<file path="config.mk">
export PLATFORM = asap7
export DESIGN_NAME = pc_unit
export DESIGN_NICKNAME = d
export VERILOG_FILES = /design/src/rtl/pc_pkg.sv /design/src/rtl/pc_unit_ras_stack.sv /design/src/rtl/pc_unit.sv
export SDC_FILE = /design/constraint.sdc
export NUM_CORES = 1
export LEC_CHECK = 0
export ABC_AREA = 1
export BUFFER_PORTS_ARGS = -buffer_cell BUFx3_ASAP7_75t_R
export CAP_MARGIN = 10
export CORE_MARGIN = 0.5
export CORE_UTILIZATION = 50
export CORNER = TC
export DETAILED_ROUTE_END_ITERATION = 10
export PLACE_DENSITY = 0.81
export REMOVE_ABC_BUFFERS = 1
export SLEW_MARGIN = 20
export SYNTH_ARGS = -nofsm -noshare
export SYNTH_HDL_FRONTEND = slang
export SYNTH_SLANG_ARGS = --single-unit
</file>
<file path="constraint.sdc">
# times in ps, capacitances in fF
create_clock -name clk -period 430 [get_ports clk]
set_clock_uncertainty 5 [all_clocks]
set_input_delay 64.5 -clock clk [delete_from_list [all_inputs] [get_ports clk]]
set_output_delay 64.5 -clock clk [all_outputs]
set_load 2 [all_outputs]
</file>
<file path="src/rtl/pc_pkg.sv">
`default_nettype none
// ---------------------------------------------------------------------------
// Module : pc_pkg
// Brief  : Shared types and defaults for the program-counter stage: the run
//          state, the one-hot-free action encoding chosen each cycle, and the
//          default reset address.
// Rev    : 1.0  initial release
// ---------------------------------------------------------------------------
package pc_pkg;

  typedef enum logic [0:0] {
    RUN    = 1'b0,
    HALTED = 1'b1
  } state_e;

  typedef enum logic [2:0] {
    ACT_HOLD   = 3'd0,
    ACT_HALT   = 3'd1,
    ACT_RET    = 3'd2,
    ACT_CALL   = 3'd3,
    ACT_JUMP   = 3'd4,
    ACT_BRANCH = 3'd5,
    ACT_SEQ    = 3'd6
  } action_e;

  localparam logic [15:0] DEFAULT_RESET_PC = 16'h0000;

endpackage
`default_nettype wire

</file>
<file path="src/rtl/pc_unit_ras_stack.sv">
`default_nettype none
// ---------------------------------------------------------------------------
// Module : ras_stack
// Brief  : Return-address stack. LIFO storage with an occupancy counter that
//          doubles as the stack pointer. Push while full and pop while empty
//          are ignored here; the caller decides how to flag them.
// Rev    : 1.0  initial release
// ---------------------------------------------------------------------------
module ras_stack #(
  parameter int DEPTH = 8,
  parameter int W     = 16
) (
  input  logic                         clk,
  input  logic                         reset,
  input  logic                         push,
  input  logic                         pop,
  input  logic [W-1:0]                 din,
  output logic [W-1:0]                 dout,
  output logic [$clog2(DEPTH+1)-1:0]   depth,
  output logic                         full,
  output logic                         empty
);

  localparam int DW = $clog2(DEPTH + 1);
  localparam int IW = $clog2(DEPTH);

  logic [W-1:0]  mem_q [DEPTH];
  logic [W-1:0]  mem_d [DEPTH];
  logic [DW-1:0] depth_q;
  logic [DW-1:0] depth_d;
  logic [IW-1:0] push_idx;
  logic [IW-1:0] top_idx;

  // Occupancy is the next free slot; the top entry sits one below it.
  assign push_idx = IW'(depth_q);
  assign top_idx  = IW'(depth_q - DW'(1));
  assign empty    = (depth_q == '0);
  assign full     = (depth_q == DW'(DEPTH));
  assign dout     = mem_q[top_idx];
  assign depth    = depth_q;

  // Next storage and occupancy; push takes precedence if both are requested.
  always_comb begin
    mem_d   = mem_q;
    depth_d = depth_q;
    if (push && !full) begin
      mem_d[push_idx] = din;
      depth_d         = depth_q + DW'(1);
    end else if (pop && !empty) begin
      depth_d = depth_q - DW'(1);
    end
  end

  // Stack registers; reset empties the stack and clears stale entries.
  always_ff @(posedge clk or posedge reset) begin
    if (reset) begin
      depth_q <= '0;
      mem_q   <= '{default: '0};
    end else begin
      depth_q <= depth_d;
      mem_q   <= mem_d;
    end
  end

endmodule
`default_nettype wire

</file>
<file path="src/rtl/pc_unit.sv">
`default_nettype none
// ---------------------------------------------------------------------------
// Module : pc_unit
// Brief  : Program-counter stage. Chooses one action per cycle by fixed
//          priority (halt, ret, call, jump, branch, sequential), keeps the
//          registered pc, a RUN/HALTED state and sticky RAS error flags.
// Rev    : 1.0  initial release
// ---------------------------------------------------------------------------
module pc_unit
  import pc_pkg::*;
#(
  parameter int                ADDR_W    = 16,
  parameter logic [ADDR_W-1:0] RESET_PC  = ADDR_W'(DEFAULT_RESET_PC),
  parameter int                RAS_DEPTH = 8
) (
  input  logic                             clk,
  input  logic                             reset,
  input  logic                             stall,
  input  logic                             halt,
  input  logic                             branch_taken,
  input  logic [ADDR_W-1:0]                branch_target,
  input  logic                             jump,
  input  logic                             call,
  input  logic                             ret,
  input  logic [ADDR_W-1:0]                jump_target,
  output logic [ADDR_W-1:0]                pc,
  output logic                             halted,
  output logic                             ras_overflow,
  output logic                             ras_underflow,
  output logic [$clog2(RAS_DEPTH+1)-1:0]   ras_depth
);

  state_e            state_q;
  state_e            state_d;
  logic [ADDR_W-1:0] pc_q;
  logic [ADDR_W-1:0] pc_d;
  logic              ovf_q;
  logic              ovf_d;
  logic              unf_q;
  logic              unf_d;
  action_e           action;
  logic [ADDR_W-1:0] pc_plus1;
  logic              ras_push;
  logic              ras_pop;
  logic [ADDR_W-1:0] ras_dout;
  logic              ras_full;
  logic              ras_empty;

  // Natural width truncation gives the modulo-2^ADDR_W wrap for free.
  assign pc_plus1 = pc_q + ADDR_W'(1);

  ras_stack #(
    .DEPTH (RAS_DEPTH),
    .W     (ADDR_W)
  ) u_ras (
    .clk   (clk),
    .reset (reset),
    .push  (ras_push),
    .pop   (ras_pop),
    .din   (pc_plus1),
    .dout  (ras_dout),
    .depth (ras_depth),
    .full  (ras_full),
    .empty (ras_empty)
  );

  // Priority encoder: exactly one action per active cycle, HOLD otherwise.
  always_comb begin
    action = ACT_HOLD;
    if (state_q == RUN && !stall) begin
      if (halt)              action = ACT_HALT;
      else if (ret)          action = ACT_RET;
      else if (call)         action = ACT_CALL;
      else if (jump)         action = ACT_JUMP;
      else if (branch_taken) action = ACT_BRANCH;
      else                   action = ACT_SEQ;
    end
  end

  // Next state, pc, flags and stack requests for the selected action.
  always_comb begin
    state_d  = state_q;
    pc_d     = pc_q;
    ovf_d    = ovf_q;
    unf_d    = unf_q;
    ras_push = 1'b0;
    ras_pop  = 1'b0;
    case (action)
      ACT_HALT: state_d = HALTED;
      ACT_RET: begin
        if (!ras_empty) begin
          ras_pop = 1'b1;
          pc_d    = ras_dout;
        end else begin
          unf_d = 1'b1;
          pc_d  = pc_plus1;
        end
      end
      ACT_CALL: begin
        pc_d = jump_target;
        if (!ras_full) ras_push = 1'b1;
        else           ovf_d    = 1'b1;
      end
      ACT_JUMP:   pc_d = jump_target;
      ACT_BRANCH: pc_d = branch_target;
      ACT_SEQ:    pc_d = pc_plus1;
      default: ;
    endcase
  end

  // State, pc and sticky flag registers.
  always_ff @(posedge clk or posedge reset) begin
    if (reset) begin
      state_q <= RUN;
      pc_q    <= RESET_PC;
      ovf_q   <= 1'b0;
      unf_q   <= 1'b0;
    end else begin
      state_q <= state_d;
      pc_q    <= pc_d;
      ovf_q   <= ovf_d;
      unf_q   <= unf_d;
    end
  end

  // Ret outranks call, so the stack never sees a push and pop together;
  // a halted unit must never pick anything but HOLD.
  always @(posedge clk) begin
    if (!reset) begin
      assert (!(ras_push && ras_pop));
      assert (!(state_q == HALTED && action != ACT_HOLD));
    end
  end

  assign pc            = pc_q;
  assign halted        = (state_q == HALTED);
  assign ras_overflow  = ovf_q;
  assign ras_underflow = unf_q;

endmodule
`default_nettype wire

</file>
==> results.md, run 1 <==
- Status: finished clean
- TNS Setup: 0 ps
- Die Span X: about 17 um
- Total power: 2.02 mW
- Row Count: just under 60
- Largest net degree at the start of global routing: 64
- Initial core utilization: 50.7%
- Clock latency reported for the late side of the worst-skew pair: just under 90 ps
- Fmax: 2510 MHz
- Hold Vio Cnt, Final: 0
- CTS buffer count: 17
- Grt ovf: 0
- Ant diodes: 0
- Root Buffer: BUFx4
- Port Buffers: 62
- Routability congestion estimate: around 0.59
- Clock slew at reported path FFs: roughly 18 ps
- Placed Instances: about 1200
- First-pass GRT wire length: 4.49 mm
- Synthesized area: around 130 um^2
- Clock buffer depth: 2
- CP max FO: 20
- Top Ports: 63
- Final min period: 399 ps
- Crit path DAT: between 300 and 400 ps
- CTS tree: built
- Commonest non-fill, non-tap cell in the layout: NOR2x1
- Clk sinks: approximately 150
- Number of instances resized during post-cts repair: 0
- R2R setup slack: about 43 ps
- Synth top area share: roughly 44%
- Slew margin rel.: 45.9%
- Synth area leader: DFFASRHQNx1
- Final WL: a little under 3 mm
- P_leak: around 110 nW
- Peak supply drop: approximately 5.3 mV
- Max-Cap Viols: 0
- Design Area, Final: ~150 um^2
- Synthesized flop and latch total: approximately 150
- Slew Limit Fails: 0
- Vias in the first global route: just over 8000
- Crit share post-route: 92.7%
- Post-DR vias/cell: 7.52
- Uppermost routed layer: M5
- Nets@finish: 1135
- Finished Layout Cells: roughly 1200
- Worst setup SP type: flop
- Worst min-delay path class: in -> reg
- Via count: a little over 9000
- DPL Wire Length: roughly 2.0 mm
- Most frequent cells in the layout: NOR2x1, DFFASRHQNx1, TIEHIx1
- Die footprint: ~300 um^2
- Ys flop type: DFFASRHQNx1
- Final antenna-violating net count: 0
- RSZ-0062 raised after global routing: no
- Core Area: between 200 and 300 um^2
- Avg WL per Cell: 2.41 um
- Placed cell areas: 144 um^2
- Crit end category: output pin
- Synthesis Warnings: 1
- Power per cell area: roughly 13000 mW/mm^2
- Mapped Avg Cell Area: between 0.1 and 0.15 um^2
- CP required: 361 ps
- Slew @ Worst Pin: between 150 and 200 ps
- Yosys cell types: 37
- DR pass1 iterations: 6
- M3 Wirelength: around 1.5 mm
- Final setup fails: 0
- Share of cells above drive strength 1: approximately 20%
- DRT iter0 DRCs: between 200 and 300
- Crit path kind: reg -> out
- Total GRT Usage: between 10% and 20%
- Largest cells by area after synthesis: DFFASRHQNx1, NOR2x1, AO21x1
- Chip height: around 17 um
- Syn Inst Count: just under 900
- DRC: 0
- Post-synthesis sequential area ratio: ~44%
- M4 WL: around 410 um
- M2 wire length: 978 um
- H-tree levels: 4
- Area grow syn2layout: 16.2%
- Async SR Flop Fraction: 100%
## stage by stage
| stage | util [%] | worst slack [ps] | hold WS, ps |
|---|---|---|---|
| 4_1_cts | 58.9 | 35.7 | 0.686 |
| 6_report | 58.9 | 31.4 | 9.27 |
| 3_5_place_dp | 56.2 | 48.7 | 51.2 |
| 3_3_place_gp | 56.2 | 54.2 | 51.3 |
| 2_1_floorplan | - | -198 | 48.9 |
| 5_1_grt | 58.9 | 19.8 | 7.46 |
## synthesized netlist by cell type (2+ instances only)
master,n
OAI22x1,19
AND2x2,21
AND3x1,6
NAND2x1,27
BUFx3,12
XOR2x2,12
AOI211x1,4
BUFx6f,2
DFFASRHQNx1,151
AOI22x1,4
AO21x1,122
NAND2x2,5
AO221x1,2
INVx1,56
AOI21x1,73
INVx3,3
OAI21x1,27
OA21x2,21
BUFx2,35
AO32x1,2
NOR3x1,8
NOR2x1,205
BUFx12f,2
AO22x1,22
NAND3x1,4
AO21x2,5
NOR2x2,7
INVx2,3
AO31x2,14
## logic make-up after synthesis
logic type | after synthesis | share of synthesized area, %
simple gates | 287 | 20.8
other cells | 1 | 0.0338
xor+xnor | 13 | 1.61
flops | 151 | 44.2
compound gates | 316 | 27.7
buf+inv | 114 | 5.67
## cell type report
class	instances	area, um^2
tap	118	3.44
timing repair buffer	95	8.57
multi-input combinational	616	64.9
fill	1298	105
clock inverter	14	3.21
clock buffer	18	3.57
sequential	151	57.2
tie	151	6.60
inverter	63	2.97
## routing by layer
layer | vias to the layer above | GRT usage [%]
M4 | 68 | 3.32
M5 | 0 | 1.55
M6 | 0 | 0
M1 | 3226 | -
M2 | 5158 | 30.6
M3 | 771 | 26.4
M7 | - | 0
## registers in the layout (all words and copies together) (netlist names)
register       cells
ras_overflow       1
halted             1
pc                16
u_ras.depth        4
u_ras.mem_q      128
ras_underflow      1
## where the power goes
group	switching [mW]	internal (mW)
Clock	0.196	0.195
Combinational	0.606	0.380
Sequential	0.0911	0.553
Total	0.893	1.13
## worst paths after layout
path	from	endpoint	cells past startpoint
worst max-delay path	u_ras.depth[0]	ras_depth[0]	4
worst min-delay path	stall	halted	3
worst max register to register	halted	pc[13]	10
worst min register to register	ras_underflow	ras_underflow	1
max in group asynchronous	reset	u_ras.mem_q[5]	4
min in group asynchronous	reset	u_ras.mem_q[34]	3
## critical path: stages (launching register included)
cell,delay (ps)
DFFASRHQNx1,73
BUFx3,56
INVx1,37
BUFx3,39
BUFx3,27
## repair_timing
action | in CTS | in global routing
setup endpoints to repair | 0 | 0
setup buffers | 0 | 0
endpoints found under the hold margin | 1 | 15
hold buffers | 1 | 1
Power figures use the tool's default switching activity.
==> run 2, diff against run 1 <==
--- a/config.mk
+++ b/config.mk
@@ -9,10 +9,10 @@
 export BUFFER_PORTS_ARGS = -buffer_cell BUFx3_ASAP7_75t_R
 export CAP_MARGIN = 10
 export CORE_MARGIN = 0.5
-export CORE_UTILIZATION = 50
+export CORE_UTILIZATION = 34
 export CORNER = TC
 export DETAILED_ROUTE_END_ITERATION = 10
-export PLACE_DENSITY = 0.81
+export PLACE_DENSITY = 0.63
 export REMOVE_ABC_BUFFERS = 1
 export SLEW_MARGIN = 20
 export SYNTH_ARGS = -nofsm -noshare
==> run 2 against run 1 <==
Against the previous run: power is 0.18% higher; critical endpoint unchanged; routed wire length rose by 9.1%; global-route usage is 3.2 points lower; sequential share of layout area up 0.15 points; flip-flop and latch count unchanged; highest routed layer unchanged.
==> results.md, run 2 (same netlist as run 1, synthesis figures left out) <==
- Status: finished clean
- Port Buffers: between 60 and 70
- Total GRT Usage: 9.48%
- Internal: approximately 1.1 mW
- Worst min-delay path class: in -> reg
- Top Ports: 63
- CTS tree: built
- Crit end category: output pin
- Hold_sp: stall
- Crit path DAT: 330 ps
- DRC: 0
- Crit. Startpoint: u_ras.depth[0]
- Vias in the first global route: about 8000
- Final antenna-violating net count: 0
- Row Count: 72
- Die Span X: around 21 um
- Via count: 9098
- Max reg flops: around 130
- Worst hold margin: 9.91 ps
- Initial core utilization: between 30% and 40%
- Design Area, Final: between 100 and 150 um^2
- RSZ-0062 raised after global routing: no
- Slew margin rel.: roughly 45%
- Clock latency reported for the late side of the worst-skew pair: 88 ps
- CP max FO: 26
- Clock slew at reported path FFs: about 17 ps
- Worst setup SP type: flop
- DR pass1 iterations: 4
- Comb pwr share: about half
- Routability congestion estimate: 0.578
- Grt ovf: 0
- Chip height: 20.5 um
- First-pass GRT wire length: roughly 4.7 mm
- Register area: roughly 57 um^2
- Reg2reg start: halted
- Nets@finish: roughly 1100
- Placed cell areas: approximately 140 um^2
- P_sw: around 0.9 mW
- Slew @ Worst Pin: about 180 ps
- Crit-path max cell delay: between 80 and 90 ps
- Critical path cell sequence: INVx1 -> BUFx6f -> BUFx3
- Clk sinks: 151
- Switch share: 44.3%
- Root Buffer: BUFx4
- Crit share post-route: 92.9%
- Top reg by flops: u_ras.mem_q
- Share of cells above drive strength 1: between 20% and 30%
- Largest net degree at the start of global routing: 71
- Final setup fails: 0
- CTS buffer count: 17
- Post-DR vias/cell: between 7 and 8
- Crit path kind: reg -> out
- Ant diodes: 0
- CP required: 361 ps
- # fillers: between 1500 and 2000
- Clock buffer depth: 2
- Buf+Inv Stages, Crit Path: 3
- Peak supply drop: between 4 and 5 mV
- Finished Layout Cells: 1251
- Area grow syn2layout: 15.7%
- Clock share of power: a little under a fifth
- H-tree levels: 4
- Power per cell area: about 14000 mW/mm^2
- Max-Cap Viols: 0
- Most frequent cells in the layout: NOR2x1, DFFASRHQNx1, TIEHIx1
- DPL Wire Length: roughly 2.2 mm
- Final WL: roughly 3.2 mm
- Placed Instances: between 1000 and 1500
- Core Area: between 300 and 400 um^2
- Slew Limit Fails: 0
- Slowest CP cell: DFFASRHQNx1
- Hold Vio Cnt, Final: 0
- Fmax: roughly 2500 MHz
- P_leak: around 110 nW
- Seq pwr share: 32.1%
- Final min period: approximately 400 ps
- CP top delay family: buffers and inverters
- Die footprint: around 420 um^2
- Avg WL per Cell: about 2.6 um
- Area of the multi-input gates: roughly 65 um^2
- DRT iter0 DRCs: approximately 230
- Commonest non-fill, non-tap cell in the layout: NOR2x1
-- run 2: changes by cell type in the layout (fill, tap and decap cells not counted), sizes merged --
cell	previous run	this run
INV	69	73
CKINVDC	8	3
-- run 2: tightest hold or removal path: cells and delay by family --
family | cells | cell delay [ps]
AOI/OAI and AO/OA | 1 | 22
buffers and inverters | 1 | 16
and+or+nand+nor | 1 | 13
-- run 2: worst paths after layout --
path                            slack (ps)              end  depth (start not counted)
worst max-delay path                    31     ras_depth[0]                          3
worst min-delay path                    10           halted                          3
worst max register to register          46   u_ras.depth[3]                         10
worst min register to register          51    ras_underflow                          1
max in group asynchronous              271  u_ras.mem_q[71]                          4
min in group asynchronous               13  u_ras.mem_q[89]                          3
-- run 2: power by group through the flow --
stage          clock network, mW  logic, mW  registers [mW]
5_1_grt                    0.398       1.04           0.656
3_5_place_dp                   0      0.987           0.659
6_report                   0.382      0.993           0.650
4_1_cts                    0.384      0.992           0.650
3_3_place_gp                   0      0.985           0.659
2_1_floorplan                  0      0.766           0.670
-- run 2: what timing repair did --
| item | CTS | global route |
|---|---|---|
| setup buffers | 0 | 0 |
| setup endpoints to repair | 0 | 0 |
| hold buffers | 2 | 0 |
| resized for setup | 0 | 0 |
| endpoints found under the hold margin | 49 | 0 |
-- run 2: routing by layer --
metal	track usage, %	part of all wire [%]	up-vias	wire (um)
M3	19.2	50	585	1620
M2	23.5	39	5223	1240
M1	-	-	3225	-
M7	0	0	-	0
M4	2.14	9.8	65	317
M6	0	0	0	0
M5	1.46	1.2	0	39
-- run 2: layout make-up --
class,count,area share [%]
clock buffer,19,2.43
clock inverter,13,1.33
inverter,63,1.98
multi-input combinational,616,43.3
sequential,151,38.2
tap,144,2.80
tie,151,4.40
timing repair buffer,94,5.58
-- run 2: stage by stage --
step                worst slack (ps)  util, %  power [mW]  TNS [ps]
finish                          30.7     39.7        2.02         0
global route                    20.8     39.7        2.09         0
CTS                             31.7     39.7        2.03         0
detailed placement              50.7     38.1        1.65         0
global placement                54.2     38.1        1.64         0
floorplan                       -198        -        1.44    -18960
==> run 3, diff against run 2 <==
--- a/config.mk
+++ b/config.mk
@@ -9,10 +9,10 @@
 export BUFFER_PORTS_ARGS = -buffer_cell BUFx3_ASAP7_75t_R
 export CAP_MARGIN = 10
 export CORE_MARGIN = 0.5
-export CORE_UTILIZATION = 34
+export CORE_UTILIZATION = 30
 export CORNER = TC
 export DETAILED_ROUTE_END_ITERATION = 10
-export PLACE_DENSITY = 0.63
+export PLACE_DENSITY = 0.58
 export REMOVE_ABC_BUFFERS = 1
 export SLEW_MARGIN = 20
 export SYNTH_ARGS = -nofsm -noshare
==> run 3 against run 2 <==
Against the previous run: maximum frequency increased by 1.3%; critical endpoint is now ras_depth[1]; die area increased by 13%; critical path type unchanged; clock power decreased by 2%; cell count increased by 0.64%; flip-flop and latch count unchanged; largest cell class unchanged.
==> results.md, run 3 (same netlist as run 1, synthesis figures left out) <==
- H-tree levels: 4
- Crit path DAT: 325 ps
- Fmax: around 2500 MHz
- Gr busiest metal: M2
- Routability congestion estimate: around 0.55
- Clk sinks: roughly 150
- Crit share post-route: 91.7%
- Final min period: approximately 390 ps
- Clock slew at reported path FFs: 18 ps
- Placed Instances: about 1200
- Row Count: 76
- Initial core utilization: between 30 and 40%
- CTS tree: built
- Root Buffer: BUFx4
- Hold Vio Cnt, Final: 0
- Final WL: 3.33 mm
- Most frequent cells in the layout: NOR2x1, DFFASRHQNx1, TIEHIx1
- Top Ports: between 60 and 70
- M2 Use GR: a little over a fifth
- Vias in the first global route: 7984
- # Post-CTS Setup Buffers: 0
- Status: finished clean
- Final setup fails: 0
- GR Util M3: between 10% and 20%
- Core Area: about 430 um^2
- Clock buffer depth: 2
- Port Buffers: a little over 60
- Ant diodes: 0
- Number of instances resized during post-cts repair: 0
- Largest net degree at the start of global routing: 60
- Crit path kind: reg -> out
- Share of cells above drive strength 1: about a fifth
- Commonest non-fill, non-tap cell in the layout: NOR2x1
- Worst reg2reg path depth: 9
- TNS Setup: 0 ps
- GR Util M4: under 10%
- R2R setup slack: approximately 42 ps
- Max-Cap Viols: 0
- Post-place setup slack: around 45 ps
- CP max FO: 12
- DPL Wire Length: 2.21 mm
- Nets@finish: around 1100
- Slew Limit Fails: 0
- Reg2reg start: halted
- Clock latency reported for the late side of the worst-skew pair: roughly 87 ps
- Total power: 2.02 mW
- RSZ-0062 raised after global routing: no
- P_leak: ~110 nW
- Slew @ Worst Pin: between 150 and 200 ps
- Crit end category: output pin
- Post-DR vias/cell: approximately 7.2
- Setup ws final: 35.7 ps
- Worst setup SP type: flop
- CP required: ~360 ps
- Via count: approximately 9000
- DR pass1 iterations: 6
- Final core utilization: about a third
- Max reg flops: 128
- Slew margin rel.: about half
- First-pass GRT wire length: roughly 4.9 mm
- CTS buffer count: 17
- Area grow syn2layout: 15.7%
- Total GRT Usage: 8.48%
- Power per cell area: around 13000 mW/mm^2
- Top reg by flops: u_ras.mem_q
- Grt ovf: 0
- Worst r2r dst: pc[13]
- Peak supply drop: roughly 4.5 mV
- Worst min-delay path class: in -> async
- Die Span X: around 22 um
- DRT iter0 DRCs: 224
- Chip height: about 22 um
- Die footprint: around 470 um^2
- DRC: 0
- Avg WL per Cell: approximately 2.6 um
- Final antenna-violating net count: 0
- Finished Layout Cells: roughly 1300
run 3: how the worst max path moves through the flow:
stage	slack, ps	end	cells past startpoint	from
floorplan	-198	pc[2]	7	u_ras.depth[0]
global placement	51	pc[2]	9	u_ras.depth[0]
detailed placement	45	pc[13]	9	stall
CTS	34	ras_depth[1]	4	u_ras.depth[1]
global route	24	ras_depth[1]	4	u_ras.depth[1]
finish	36	ras_depth[1]	4	u_ras.depth[1]
run 3: cell type report:
class	count	area, um^2
Fill cell	2018	276
Multi-Input combinational cell	616	64.9
Sequential cell	151	57.2
Timing Repair Buffer	95	8.86
Tie cell	151	6.60
Tap cell	152	4.43
Clock buffer	21	3.99
Inverter	63	2.97
Clock inverter	10	0.860
run 3: metal layers:
metal  vias to the layer above  wire length (um)
M7                           -                 0
M6                           0                 0
M5                           0                41
M4                          55               318
M3                         546              1630
M2                        5200              1330
M1                        3225                 -
run 3: power by group:
group	total, mW	internal, mW	switching [mW]	leakage, nW
Sequential	0.643	0.554	0.0897	29.7
Clock	0.375	0.201	0.174	6.88
Combinational	0.998	0.383	0.615	71.4
Total	2.02	1.14	0.879	108
run 3: worst max-delay path, cell delays in order (launching register included):
cell	delay, ps
DFFASRHQNx1	71
BUFx3	41
INVx1	56
BUFx3	43
BUFx3	24
run 3: what timing repair did:
item                                   in CTS  in global routing
setup endpoints to repair                   0                  0
hold buffers                                2                  0
endpoints found under the hold margin      40                  0
run 3: through the flow:
| stage | area (um^2) | hold WS [ps] |
|---|---|---|
| floorplan | 132 | 48.9 |
| finish | 150 | 6.57 |
| global route | 150 | 1.47 |
| global placement | 145 | 52.5 |
| CTS | 150 | 6.93 |
| detailed placement | 145 | 52.1 |
